--- src/rtl/univ_reg_cell_if.sv ---
// Bus for the universal register cell: control and data toward the cell, and
// register state back out of it.
interface univ_reg_cell_if #(
  parameter int WIDTH = 8
);
  logic             en;
  logic [2:0]       mode;
  logic [WIDTH-1:0] d;
  logic             ser_in;
  logic [WIDTH-1:0] q;
  logic [WIDTH-1:0] notq;
  logic             ser_out;
  logic             wrap;

  modport master (
    output en, mode, d, ser_in,
    input  q, notq, ser_out, wrap
  );

  modport slave (
    input  en, mode, d, ser_in,
    output q, notq, ser_out, wrap
  );
endinterface

--- src/rtl/univ_reg_cell.sv ---
// Universal register cell: hold, load, shift, rotate and count on a WIDTH-bit
// register, with serial-out and a one-cycle wrap pulse from counting.
module univ_reg_cell #(
  parameter int               WIDTH       = 8,
  parameter logic [WIDTH-1:0] RESET_VALUE = '0
) (
  input logic            clk,
  input logic            rst_n,
  univ_reg_cell_if.slave bus
);

  typedef enum logic [2:0] {
    MODE_HOLD = 3'b000,
    MODE_LOAD = 3'b001,
    MODE_SHL  = 3'b010,
    MODE_SHR  = 3'b011,
    MODE_ROL  = 3'b100,
    MODE_ROR  = 3'b101,
    MODE_UP   = 3'b110,
    MODE_DOWN = 3'b111
  } mode_e;

  logic [WIDTH-1:0] q_q, q_d;
  logic             ser_q, ser_d;
  logic             wrap_q, wrap_d;

  logic [WIDTH-1:0] shl_w, shr_w, rol_w, ror_w;
  mode_e            mode_w;

  assign mode_w = mode_e'(bus.mode);

  // A single-bit register has no interior bits to move, so the shifted
  // forms collapse to "take ser_in" and the rotated forms to "keep q".
  generate
    if (WIDTH == 1) begin : g_w1
      assign shl_w = bus.ser_in;
      assign shr_w = bus.ser_in;
      assign rol_w = q_q;
      assign ror_w = q_q;
    end else begin : g_wn
      assign shl_w = {q_q[WIDTH-2:0], bus.ser_in};
      assign shr_w = {bus.ser_in, q_q[WIDTH-1:1]};
      assign rol_w = {q_q[WIDTH-2:0], q_q[WIDTH-1]};
      assign ror_w = {q_q[0], q_q[WIDTH-1:1]};
    end
  endgenerate

  always_comb begin
    q_d    = q_q;
    ser_d  = ser_q;
    wrap_d = 1'b0;
    if (bus.en) begin
      unique case (mode_w)
        MODE_HOLD: ;
        MODE_LOAD: q_d = bus.d;
        MODE_SHL: begin
          q_d   = shl_w;
          ser_d = q_q[WIDTH-1];
        end
        MODE_SHR: begin
          q_d   = shr_w;
          ser_d = q_q[0];
        end
        MODE_ROL: begin
          q_d   = rol_w;
          ser_d = q_q[WIDTH-1];
        end
        MODE_ROR: begin
          q_d   = ror_w;
          ser_d = q_q[0];
        end
        MODE_UP: begin
          q_d    = q_q + WIDTH'(1);
          wrap_d = &q_q;
        end
        MODE_DOWN: begin
          q_d    = q_q - WIDTH'(1);
          wrap_d = ~|q_q;
        end
        default: ;
      endcase
    end
  end

  always_ff @(posedge clk) begin
    if (!rst_n) begin
      q_q    <= RESET_VALUE;
      ser_q  <= 1'b0;
      wrap_q <= 1'b0;
    end else begin
      q_q    <= q_d;
      ser_q  <= ser_d;
      wrap_q <= wrap_d;
    end
  end

  assign bus.q       = q_q;
  assign bus.notq    = ~q_q;
  assign bus.ser_out = ser_q;
  assign bus.wrap    = wrap_q;

endmodule

--- src/flat_wrapper.sv ---
// flat-port wrapper written by rule: the top's interface ports become plain ports
module univ_reg_cell_flat 
#(
  parameter int               WIDTH       = 8,
  parameter logic [WIDTH-1:0] RESET_VALUE = '0
)
  (clk, rst_n, bus_en, bus_mode, bus_d, bus_ser_in, bus_q, bus_notq, bus_ser_out, bus_wrap);
  univ_reg_cell_if #(.WIDTH(WIDTH)) bus_i ();
  input logic clk;
  input logic rst_n;
  input wire logic [$bits(bus_i.en)-1:0] bus_en;
  input wire logic [$bits(bus_i.mode)-1:0] bus_mode;
  input wire logic [$bits(bus_i.d)-1:0] bus_d;
  input wire logic [$bits(bus_i.ser_in)-1:0] bus_ser_in;
  output wire logic [$bits(bus_i.q)-1:0] bus_q;
  output wire logic [$bits(bus_i.notq)-1:0] bus_notq;
  output wire logic [$bits(bus_i.ser_out)-1:0] bus_ser_out;
  output wire logic [$bits(bus_i.wrap)-1:0] bus_wrap;
  assign bus_i.en = bus_en;
  assign bus_i.mode = bus_mode;
  assign bus_i.d = bus_d;
  assign bus_i.ser_in = bus_ser_in;
  assign bus_q = bus_i.q;
  assign bus_notq = bus_i.notq;
  assign bus_ser_out = bus_i.ser_out;
  assign bus_wrap = bus_i.wrap;
  univ_reg_cell #(.WIDTH(WIDTH), .RESET_VALUE(RESET_VALUE)) u_core (.clk(clk), .rst_n(rst_n), .bus(bus_i));
endmodule
--- config.mk ---
export PLATFORM = asap7
export DESIGN_NAME = univ_reg_cell_flat
export DESIGN_NICKNAME = d
export VERILOG_FILES = /design/src/rtl/univ_reg_cell_if.sv /design/src/rtl/univ_reg_cell.sv /design/src/flat_wrapper.sv
export SDC_FILE = /design/constraint.sdc
export NUM_CORES = 1
export LEC_CHECK = 0
export ABC_AREA = 1
export ABC_CLOCK_PERIOD_IN_PS = 370
export BUFFER_PORTS_ARGS = -buffer_cell BUFx2_ASAP7_75t_R
export CAP_MARGIN = 40
export CELL_PAD_IN_SITES_DETAIL_PLACEMENT = 1
export CELL_PAD_IN_SITES_GLOBAL_PLACEMENT = 1
export CORE_MARGIN = 2
export CORE_UTILIZATION = 30
export CORNER = BC
export DETAILED_ROUTE_END_ITERATION = 16
export GPL_TIMING_DRIVEN = 0
export PLACE_DENSITY_LB_ADDON = 0.05
export SYNTH_ARGS = -nofsm -noshare
export SYNTH_HDL_FRONTEND = slang
export SYNTH_SLANG_ARGS = --single-unit
--- constraint.sdc ---
# times in ps, capacitances in fF
create_clock -name clk -period 370 [get_ports clk]
set_input_delay 55.5 -clock clk [delete_from_list [all_inputs] [get_ports clk]]
set_output_delay 55.5 -clock clk [all_outputs]
set_load 0.5 [all_outputs]
Word level (Yosys, flattened, before mapping)
Index checks and enable logic that the tools add are counted.

storage, ports and cells
  input bits = 15
  flip-flop bits (word level) = 10
  output and inout bits = 18
  logic and storage cells = 26

cells by class
  equality and inequality tests = 7
  bitwise logic cells = 1
  muxes and demuxes = 3
  add/subtract/negate cells = 2
  reduce and logical (&&, ||, !) cells = 10

operator list
  kind                                                                   count
  8-bit case mux with 7 select lines                                     1
  3-bit equality test, second input constant                             4
  8-bit by 1-bit adder with 8-bit output, second input constant          1
  8-bit NOT                                                              1
  8-bit AND reduction                                                    1
  8-bit OR reduction                                                     1
  8-bit by 1-bit subtractor with 8-bit output, second input constant     1
  7-bit nonzero test                                                     1
  3-bit by 2-bit equality test with 1-bit output, second input constant  2
  2-bit AND reduction                                                    3
  1-bit case mux with 2 select lines                                     2
  2-bit OR reduction                                                     2
  3-bit by 1-bit equality test with 1-bit output, second input constant  1
  2-bit nonzero test                                                     1
  1-bit zero test                                                        1

Longest topological paths before layout
Gate-level depths: netlist of the first run.

  depth after elaboration = 4
  depth in mapped cells = 10
  gate-level depth less buffers = 9

Least setup slack after synthesis of the first run
Ideal clock, no wire load.

  path type = input to register
  start = in bus_mode[0]
  end = reg u_core.q_q[6] (netlist: u_core.bus.q[6])
  buffers on the path = 2
  required time = 354.7 ps
  stages = 10
  slack = 140.8 ps
  data arrival time = 213.9 ps
  library setup time = 15.3 ps
  cells stage by stage = BUFx6f > NAND3x2 > BUFx12f > INVx1 > FAx1 > NOR3x1 > AOI21x1 > OR2x2 > NAND2x1 > AOI21x1

between the ends
  longest elaborated chain between the ends = 3
  elaborated cells on any way between the ends = 10
  those cells by class = eq/ne: 7; mux: 1; reduce/logical: 2

RTL lines
  item                                                                    RTL line             source
  start: declaration                                                      flat_wrapper.sv:12   input wire logic [$bits(bus_i.mode)-1:0] bus_mode;
  3-bit by 1-bit equality test with 1-bit output (tied with other cells)  univ_reg_cell.sv:53  unique case (mode_w)
  7-bit nonzero test (no source line)                                     n/a
  2-bit AND reduction (no source line)                                    n/a
  end signal: assignment                                                  univ_reg_cell.sv:91  q_q <= q_d;
  end: declaration                                                        univ_reg_cell.sv:23  logic [WIDTH-1:0] q_q, q_d;

Parallel ways exist; a longest one is shown, timed or not.
A chain may end at the register's enable or synchronous reset.

Final worst setup path of the first run
  start = in bus_mode[2]
  end = reg u_core.q_q[4] (netlist: u_core.bus.q[4])

Same word-level chain as after synthesis.

==> results.sh, run 1 <==
export IMPL_run_status="finished clean"
export IMPL_synth_fp_nets=163
export IMPL_cp_depth=10
export IMPL_cts_max_path_buffers=2
export IMPL_placement_io_buffers=31
export IMPL_setup_worst_path_start="bus_mode[2]"
export IMPL_dp_hpwl_um=388
export IMPL_grt_usage_pct=4.48
export IMPL_timing_critical_path_cells="BUFx2 -> NAND3x2 -> BUFx12f -> INVx1 -> FAx1 -> NOR2x1 -> AO21x2 -> AOI21x1 -> OAI21x1 -> AOI21x1"
export IMPL_timing_max_transition_violations_final=0
export IMPL_power_total_uw=143
export IMPL_end_kind="register"
export IMPL_timing_critical_path_required_ps=391
export IMPL_path_class="input pin to register"
export IMPL_cts_max_level=1
export IMPL_post_synth_num_cell_types=35
export IMPL_routedLengthm2_um=204
export IMPL_tritoncts="built"
export IMPL_hold_depth=3
export IMPL_sequential_cell_area_fraction_in_the_yosys_report_pct=17.3
export IMPL_power_per_cell_area_nw_per_um2=6810
export IMPL_grt_setup_unrepaired="false"
export IMPL_root_buffer="BUFx2_ASAP7_75t_R"
export IMPL_gp_routability_congestion=0.549
export IMPL_fraction_of_final_layout_cells_sized_beyond_drive_strength_1_pct=35.4
export IMPL_wl_m3_um=211
export IMPL_place_worst_setup_slack_ps=117
export IMPL_hp_start="bus_en"
export IMPL_cts_made_buffers=3
export IMPL_final_cycle_share_pct=58.3
export IMPL_floorplan_rows=27
export IMPL_cts_sinks=10
export IMPL_final_setup_worst_slack_ps=154
export IMPL_clock_skew_ps=1.47
export IMPL_clock_latency_ps=30
export IMPL_die_height_um=11.5
export IMPL_fp_dieW_um=11.5
export IMPL_setup_buffers_after_cts=0
export IMPL_yosysWarnings=1
export IMPL_floorplan_initialDensity_pct=31.3
export IMPL_worst_setup_hold_path_clk_slew_ps=15
export IMPL_r2r_end="u_core.bus.q[4]"
export IMPL_drt_pass1_iter_count=3
export IMPL_max_slew_worst_pin_slew_ps=68.6
export IMPL_grt_ovfl_total=0
export IMPL_timing_max_slew_rel_slack_pct=78.6
export IMPL_multiInputGateArea_um2=12.0
export IMPL_critical_path_arrival_ps=237
export IMPL_layout_filler_cells=373
export IMPL_worst_path_max_fanout=10
export IMPL_routed_via_count=1425
export IMPL_core_area_um2=53.9
export IMPL_grt_start_max_net_pins=11
export IMPL_seqCellArea_um2=2.92
export IMPL_synthesis_instances=147
export IMPL_max_freq_ghz=4.64
export IMPL_fp_dieArea_um2=132
export IMPL_via_count_of_the_first_global_routing_pass=1452
export IMPL_timing_critical_path_buf_inv=3
export IMPL_m4_length_um=41
export IMPL_route_detailed_vias_per_inst=6.06
export IMPL_synth_flop_cell="DFFHQNx1_ASAP7_75t_R"
export IMPL_reg_to_reg_startpoint="u_core.bus.q[0]"
export IMPL_insertedDiodeCount=0
export IMPL_startpoint_type="input pin"
export IMPL_synth_seq_cells=10
export IMPL_totalWireLength_um=476
export IMPL_postCtsResizedCells=0
export IMPL_avgSynthCellArea_um2=0.115
export IMPL_path_category_of_the_worst_min_delay_check="input pin to register"
export IMPL_layout_cells_most_common="BUFx2_ASAP7_75t_R"
export IMPL_synth_cell_area_um2=16.9
export IMPL_post_drt_wl_per_cell_um=2.03
export IMPL_worst_path_dominant_cell_family="compound AO/OA/AOI/OAI gates"
export IMPL_drc=0
export IMPL_finalCoreUtilization_pct=38.8
export IMPL_regToRegSetupSlack_ps=166
export IMPL_cp_slowest_cell="FAx1_ASAP7_75t_R"
export IMPL_hold_critical_path_endpoint="u_core.bus.wrap"
export IMPL_number_of_max_cap_violations=0
export IMPL_power_static_leakage_uw=0.0125
export IMPL_route_antenna_remaining_nets=0
export IMPL_async_flop_share_pct=0
export IMPL_cpPeakStageDelay_ps=36
export IMPL_worst_r2r_path_depth=8
export IMPL_setup_violations_final=0
export IMPL_final_setup_tns_ps=0
export IMPL_cpMostUsedCell="AOI21x1_ASAP7_75t_R"
export IMPL_finalHoldViolCount=0
export IMPL_vdd_ir_drop_worst_uv=871
export IMPL_time_the_final_worst_path_needs_with_i_o_delays_and_setup_ps=216
export IMPL_boundaryPins=33
export IMPL_cts_hold_buffers=0
export IMPL_grt_pass1_wl_um=757
export IMPL_design_final_nets=199
export IMPL_area_added_between_synthesis_and_finish_pct=24.0
export IMPL_layout_cells_most_common_list="BUFx2_ASAP7_75t_R, INVx1_ASAP7_75t_R, NAND2x1_ASAP7_75t_R, AO21x1_ASAP7_75t_R"
export IMPL_drt_first_iter_violations=24
==> worst reg2reg max path, stage by stage, from the launching register on <==
cell and delay (ps):
DFFHQNx1_ASAP7_75t_R 40, BUFx2_ASAP7_75t_R 25, INVx1_ASAP7_75t_R 20, FAx1_ASAP7_75t_R 40, NOR2x1_ASAP7_75t_R 18, AO21x2_ASAP7_75t_R 23
AOI21x1_ASAP7_75t_R 11, OAI21x1_ASAP7_75t_R 10, AOI21x1_ASAP7_75t_R 9
==> final cells by class <==
cell class	instances	share of cell area, %
multi-input combinational	105	57.4
sequential	10	13.9
timing repair buffer	31	10.8
tap	54	7.53
inverter	28	6.27
buffer	4	3.00
clock buffer	3	1.05
==> metal layers <==
metal  GRT usage [%]  part of all wire, %  vias to the layer above
M7                 0                    0                        -
M6                 0                    0                        0
M5              1.71                  4.0                        0
M4              2.11                  8.6                       18
M3              8.09                   44                       54
M2              10.0                   43                      791
M1                 -                    -                      562
==> worst max path at each step <==
| stage | endpoint | slack [ps] |
|---|---|---|
| 2_1_floorplan | u_core.bus.q[6] | 141 |
| 3_3_place_gp | u_core.bus.q[6] | 117 |
| 3_5_place_dp | u_core.bus.q[6] | 117 |
| 4_1_cts | u_core.bus.q[4] | 154 |
| 5_1_grt | u_core.bus.q[6] | 147 |
| 6_report | u_core.bus.q[4] | 154 |
==> flip-flops by register name, indices dropped and copies added (netlist names) <==
| name | count |
|---|---|
| u_core.bus.q | 8 |
| u_core.bus.ser_out | 1 |
| u_core.bus.wrap | 1 |
==> synth_stat cells, types with 2 or more instances <==
cell	n	area share (%)
OAI21x1_ASAP7_75t_R	5	3.5
XOR2x2_ASAP7_75t_R	5	4.8
BUFx6f_ASAP7_75t_R	2	1.7
OR3x1_ASAP7_75t_R	5	2.6
INVx1_ASAP7_75t_R	26	6.7
OR4x1_ASAP7_75t_R	4	2.4
NOR2x1_ASAP7_75t_R	7	3.6
AOI21x1_ASAP7_75t_R	10	6.9
NAND3x1_ASAP7_75t_R	2	1.9
DFFHQNx1_ASAP7_75t_R	10	17
OA21x2_ASAP7_75t_R	8	4.8
AO21x1_ASAP7_75t_R	15	7.8
NAND2x1_ASAP7_75t_R	15	7.8
AND2x2_ASAP7_75t_R	4	2.1
AOI221x1_ASAP7_75t_R	5	6.1
AND3x1_ASAP7_75t_R	3	1.6
XOR2x1_ASAP7_75t_R	2	2.1
NOR3x1_ASAP7_75t_R	2	1.9
==> kinds of logic (layout without fill, tap and decap cells) <==
kind of cell,Yosys count,after routing,share of synthesized area [%]
AOI/OAI and AO/OA,49,49,34.0
and+or+nand+nor,48,48,29.2
buffers and inverters,32,66,11.5
DFF,10,10,17.3
xor gates and xnor gates,7,7,6.83
adders and majority gates,1,1,1.21
==> through the flow <==
step	std cells	hold WS [ps]	instance area (um2)
2_1_floorplan	147	50.6	16.9
3_3_place_gp	232	51.3	20.7
3_5_place_dp	232	51.6	20.7
4_1_cts	235	43.1	20.9
5_1_grt	235	43.8	20.9
6_report	235	43.9	20.9
==> power breakdown <==
part	switching [uW]	internal, uW
logic	35.9	30.1
clock network	15.7	11.0
registers	5.07	44.7
total	56.7	85.8
(Power assumes the default switching activity.)
==> run 2: changes to the inputs <==
--- a/config.mk
+++ b/config.mk
@@ -6,7 +6,7 @@
 export NUM_CORES = 1
 export LEC_CHECK = 0
 export ABC_AREA = 1
-export ABC_CLOCK_PERIOD_IN_PS = 370
+export ABC_CLOCK_PERIOD_IN_PS = 180
 export BUFFER_PORTS_ARGS = -buffer_cell BUFx2_ASAP7_75t_R
 export CAP_MARGIN = 40
 export CELL_PAD_IN_SITES_DETAIL_PLACEMENT = 1
==> constraint.sdc (replaced) <==
# times in ps, capacitances in fF
create_clock -name clk -period 180 [get_ports clk]
set_input_delay 27 -clock clk [delete_from_list [all_inputs] [get_ports clk]]
set_output_delay 27 -clock clk [all_outputs]
set_load 0.5 [all_outputs]
==> results.sh, run 2 (same netlist as run 1, synthesis figures left out) <==
export IMPL_run_status="finished clean"
export IMPL_setup_violations_final=0
export IMPL_fraction_of_final_layout_cells_sized_beyond_drive_strength_1_pct=43.0
export IMPL_cts_hold_buffers=0
export IMPL_routed_via_count=1468
export IMPL_clock_latency_ps=30
export IMPL_grt_ovfl_total=0
export IMPL_path_category_of_the_worst_min_delay_check="input pin to register"
export IMPL_design_final_nets=211
export IMPL_area_added_between_synthesis_and_finish_pct=34.3
export IMPL_largest_register_ffs=8
export IMPL_insertedDiodeCount=0
export IMPL_cts_max_level=1
export IMPL_floorplan_rows=27
export IMPL_die_height_um=11.5
export IMPL_timing_max_slew_rel_slack_pct=80.5
export IMPL_path_class="register to register"
export IMPL_seqCellArea_um2=2.93
export IMPL_route_antenna_remaining_nets=0
export IMPL_route_detailed_vias_per_inst=5.94
export IMPL_drc=0
export IMPL_worst_path_max_fanout=4
export IMPL_layout_cells_most_common_list="BUFx2_ASAP7_75t_R, INVx1_ASAP7_75t_R, AO21x1_ASAP7_75t_R"
export IMPL_reg_to_reg_startpoint="u_core.bus.q[0]"
export IMPL_grt_usage_pct=4.50
export IMPL_fp_dieArea_um2=132
export IMPL_tritoncts="built"
export IMPL_post_drt_wl_per_cell_um=1.99
export IMPL_vdd_ir_drop_worst_uv=2440
export IMPL_timing_max_transition_violations_final=0
export IMPL_finalHoldViolCount=0
export IMPL_r2r_end="u_core.bus.q[2]"
export IMPL_drt_first_iter_violations=27
export IMPL_power_static_leakage_uw=0.0147
export IMPL_gp_routability_congestion=0.548
export IMPL_core_area_um2=53.9
export IMPL_time_the_final_worst_path_needs_with_i_o_delays_and_setup_ps=179
export IMPL_worst_setup_hold_path_clk_slew_ps=16
export IMPL_layout_cells_most_common="BUFx2_ASAP7_75t_R"
export IMPL_layout_filler_cells=389
export IMPL_cts_sinks=10
export IMPL_final_setup_worst_slack_ps=1.34
export IMPL_number_of_max_cap_violations=0
export IMPL_placed_cell_area_um2=20.9
export IMPL_floorplan_initialDensity_pct=31.3
export IMPL_grt_setup_unrepaired="true"
export IMPL_power_per_cell_area_nw_per_um2=13700
export IMPL_final_cycle_share_pct=99.3
export IMPL_via_count_of_the_first_global_routing_pass=1472
export IMPL_dp_hpwl_um=394
export IMPL_totalWireLength_um=492
export IMPL_critical_path_arrival_ps=202
export IMPL_max_freq_ghz=5.60
export IMPL_cts_max_path_buffers=2
export IMPL_grt_start_max_net_pins=11
export IMPL_worst_r2r_path_depth=8
export IMPL_fp_dieW_um=11.5
export IMPL_cts_made_buffers=3
export IMPL_root_buffer="BUFx2_ASAP7_75t_R"
export IMPL_timing_critical_path_required_ps=203
export IMPL_hold_depth=3
export IMPL_finalCoreUtilization_pct=42.0
export IMPL_clock_skew_ps=1.36
export IMPL_startpoint_type="register"
export IMPL_max_slew_worst_pin_slew_ps=62.3
export IMPL_end_kind="register"
export IMPL_drt_pass1_iter_count=2
export IMPL_boundaryPins=33
export IMPL_power_total_uw=311
export IMPL_grt_pass1_wl_um=764
export IMPL_design_area_um2=22.7
export IMPL_place_worst_setup_slack_ps=-41.1
export IMPL_setup_worst_path_start="u_core.bus.q[0]"
export IMPL_placement_io_buffers=31
export IMPL_regToRegSetupSlack_ps=1
export IMPL_multiInputGateArea_um2=12.2
export IMPL_timing_critical_path_to="u_core.bus.q[2]"
-- run 2: changes by cell type in the layout (fill, tap and decap cells not counted), moves of 2 or more --
cell / delta
BUFx3_ASAP7_75t_R: +11
INVx1_ASAP7_75t_R: -3
BUFx12f_ASAP7_75t_R: +2
INVx5_ASAP7_75t_R: +2
NAND2x1_ASAP7_75t_R: -2
NAND2x2_ASAP7_75t_R: +2
-- run 2: critical path: stages (launching register included) --
cell and delay, ps:
DFFHQNx1_ASAP7_75t_R 42, BUFx6f_ASAP7_75t_R 17, INVx5_ASAP7_75t_R 6, FAx1_ASAP7_75t_R 33, BUFx3_ASAP7_75t_R 22, OAI21x1_ASAP7_75t_R 6, AO21x1_ASAP7_75t_R 18, NAND2x1_ASAP7_75t_R 10
OA21x2_ASAP7_75t_R 16
-- run 2: worst min-delay path by stage --
| stage | from | to |
|---|---|---|
| 2_1_floorplan | rst_n | u_core.bus.wrap |
| 3_3_place_gp | bus_en | u_core.bus.wrap |
| 3_5_place_dp | bus_en | u_core.bus.wrap |
| 4_1_cts | bus_en | u_core.bus.wrap |
| 5_1_grt | bus_en | u_core.bus.wrap |
| 6_report | bus_en | u_core.bus.wrap |
-- run 2: area by class of cell --
type | instances | area share [%]
clock buffers | 3 | 0.965
well taps | 54 | 6.95
flip-flops and latches | 10 | 12.9
plain buffers | 4 | 3.60
multi-input cells | 105 | 53.8
inverters | 28 | 6.37
repair buffers | 43 | 15.4
-- run 2: report_power, final --
group	switching, uW	internal (uW)	total (uW)
sequential	10.1	92.1	102
combinational	79.5	75.0	154
clock	31.8	22.6	54.4
-- run 2: through the flow --
stage          TNS [ps]  cells  hold WS, ps
2_1_floorplan     -20.9    147         29.8
3_3_place_gp       -163    232         49.2
3_5_place_dp       -169    232         49.3
4_1_cts           -6.12    242         15.5
5_1_grt           -23.2    247         15.7
6_report              0    247         15.8
-- run 2: routing by layer --
layer,track usage (%),wire [um],vias to the layer above
M2,9.90,203,793
M6,0,0,0
M3,8.57,226,70
M1,-,-,587
M7,0,0,-
M4,2.11,45,18
M5,1.34,17,0
-- run 2: repair_timing --
item                                    in CTS  in global routing
endpoints found under the setup margin       4                  4
setup buffers                                7                  5
gates resized for setup                      9                  2
pin swaps                                   13                 17
==> run 3: changes to the inputs <==
--- a/config.mk
+++ b/config.mk
@@ -9,13 +9,14 @@
 export ABC_CLOCK_PERIOD_IN_PS = 180
 export BUFFER_PORTS_ARGS = -buffer_cell BUFx2_ASAP7_75t_R
 export CAP_MARGIN = 40
-export CELL_PAD_IN_SITES_DETAIL_PLACEMENT = 1
+export CELL_PAD_IN_SITES_DETAIL_PLACEMENT = 0
 export CELL_PAD_IN_SITES_GLOBAL_PLACEMENT = 1
 export CORE_MARGIN = 2
 export CORE_UTILIZATION = 30
 export CORNER = BC
 export DETAILED_ROUTE_END_ITERATION = 16
 export GPL_TIMING_DRIVEN = 0
+export HOLD_SLACK_MARGIN = 12.0
 export PLACE_DENSITY_LB_ADDON = 0.05
 export SYNTH_ARGS = -nofsm -noshare
 export SYNTH_HDL_FRONTEND = slang
==> results.sh, run 3 (same netlist as run 1, synthesis figures left out) <==
export IMPL_run_status="finished clean"
export IMPL_fp_dieArea_um2=132
export IMPL_finalHoldViolCount=0
export IMPL_number_of_max_cap_violations=0
export IMPL_boundaryPins=33
export IMPL_layout_cells_most_common_list="BUFx2_ASAP7_75t_R, INVx1_ASAP7_75t_R, NAND2x1_ASAP7_75t_R, AO21x1_ASAP7_75t_R, AOI21x1_ASAP7_75t_R"
export IMPL_finalCoreUtilization_pct=40.0
export IMPL_worst_path_dominant_cell_family="buffers and inverters"
export IMPL_post_drt_wl_per_cell_um=1.92
export IMPL_fp_dieW_um=11.5
export IMPL_worst_path_max_fanout=5
export IMPL_route_detailed_vias_per_inst=5.73
export IMPL_grt_setup_unrepaired="true"
export IMPL_whs_ps=16.0
export IMPL_die_height_um=11.5
export IMPL_m2_usage_pct=9.83
export IMPL_timing_critical_path_required_ps=203
export IMPL_vdd_ir_drop_worst_uv=2420
export IMPL_path_class="register to register"
export IMPL_drc=0
export IMPL_clock_skew_ps=1.58
export IMPL_largest_register_ffs=8
export IMPL_setup_violations_final=0
export IMPL_grt_use_m4_pct=1.87
export IMPL_seqCellArea_um2=2.95
export IMPL_cp_slowest_cell="DFFHQNx1_ASAP7_75t_R"
export IMPL_via_count_of_the_first_global_routing_pass=1349
export IMPL_startpoint_type="register"
export IMPL_floorplan_initialDensity_pct=31.3
export IMPL_grt_busiest_layer="M2"
export IMPL_routed_via_count=1364
export IMPL_grt_use_m3_pct=7.52
export IMPL_cts_sinks=10
export IMPL_time_the_final_worst_path_needs_with_i_o_delays_and_setup_ps=177
export IMPL_grt_ovfl_total=0
export IMPL_cts_max_path_buffers=2
export IMPL_timing_max_transition_violations_final=0
export IMPL_area_added_between_synthesis_and_finish_pct=27.8
export IMPL_totalWireLength_um=457
export IMPL_cts_max_level=1
export IMPL_insertedDiodeCount=0
export IMPL_floorplan_rows=27
export IMPL_critical_path_arrival_ps=200
export IMPL_cpPeakStageDelay_ps=42
export IMPL_path_category_of_the_worst_min_delay_check="input pin to register"
export IMPL_route_antenna_remaining_nets=0
export IMPL_design_final_nets=202
export IMPL_power_total_uw=299
export IMPL_drt_first_iter_violations=27
export IMPL_max_slew_worst_pin_slew_ps=57.6
export IMPL_cts_made_buffers=3
export IMPL_grt_pass1_wl_um=716
export IMPL_power_per_cell_area_nw_per_um2=13900
export IMPL_timing_critical_path_cells="BUFx6f -> INVx5 -> FAx1 -> BUFx3 -> OAI21x1 -> AO21x1 -> NAND2x1 -> OA21x2"
export IMPL_fraction_of_final_layout_cells_sized_beyond_drive_strength_1_pct=39.7
export IMPL_worst_setup_hold_path_clk_slew_ps=15
export IMPL_timing_critical_path_buf_inv=3
export IMPL_grt_start_max_net_pins=11
export IMPL_grt_usage_pct=4.22
export IMPL_final_cycle_share_pct=98.2
export IMPL_multiInputGateArea_um2=12.0
export IMPL_layout_cells_most_common="BUFx2_ASAP7_75t_R"
export IMPL_end_kind="register"
export IMPL_timing_max_slew_rel_slack_pct=82.0
export IMPL_dp_hpwl_um=380
export IMPL_placement_io_buffers=31
export IMPL_gp_routability_congestion=0.548
export IMPL_power_static_leakage_uw=0.0133
export IMPL_root_buffer="BUFx2_ASAP7_75t_R"
export IMPL_layout_filler_cells=298
export IMPL_tritoncts="built"
export IMPL_clock_latency_ps=30
export IMPL_max_freq_ghz=5.66
export IMPL_core_area_um2=53.9
export IMPL_drt_pass1_iter_count=2
==> run 3: through the flow <==
stage	setup slack (ps)	cell area [um2]	TNS, ps	std cells
after floorplan	-10.9	17.1	-20.9	147
after global placement	-39.3	20.9	-163	232
after detailed placement	-40.9	20.9	-166	232
after CTS	0.730	21.5	0	238
after global routing	-2.46	21.6	-4.26	238
final	3.23	21.6	0	238
==> run 3: path summary, 6_finish.rpt <==
kind	endpoint	start	slack, ps	cells past startpoint
hold / removal	u_core.bus.wrap	bus_en	16	3
hold reg to reg	u_core.bus.ser_out	u_core.bus.ser_out	52	2
setup / recovery	u_core.bus.q[2]	u_core.bus.q[0]	3	8
setup reg to reg	u_core.bus.q[2]	u_core.bus.q[0]	3	8
==> run 3: area by class of cell <==
type / count / share of cell area (%)
plain buffers: 4 / 3.79
well taps: 54 / 7.30
flip-flops and latches: 10 / 13.7
inverters: 28 / 6.83
multi-input cells: 105 / 55.7
repair buffers: 34 / 11.7
clock buffers: 3 / 1.01
==> run 3: routing by layer <==
metal,vias up,wire length (um)
M1,568,-
M2,725,201
M3,55,202
M4,16,36
M5,0,17
M6,0,0
M7,-,0
==> run 3: repair_timing <==
item | in CTS | in global routing
resized for setup | 4 | 6
setup buffers | 3 | 0
setup endpoints to repair | 4 | 3
pin swaps | 2 | 8
hold buffers | 0 | 0
==> run 3: worst reg2reg max path, delay by kind of cell, from the launching register on <==
kind	cells	stage delay (ps)
AND/OR/NAND/NOR	1	10
adder cells (fa/ha/maj)	1	31
AO/OA/AOI/OAI	3	41
buffers and inverters	3	47
flip-flops	1	42
==> run 3: power breakdown <==
part | leakage, uW | internal (uW) | total (uW) | switching [uW]
combinational | 0.0115 | 66.7 | 142 | 74.9
clock | 0.000130 | 22.5 | 53.5 | 30.9
sequential | 0.00170 | 92.5 | 104 | 11.1
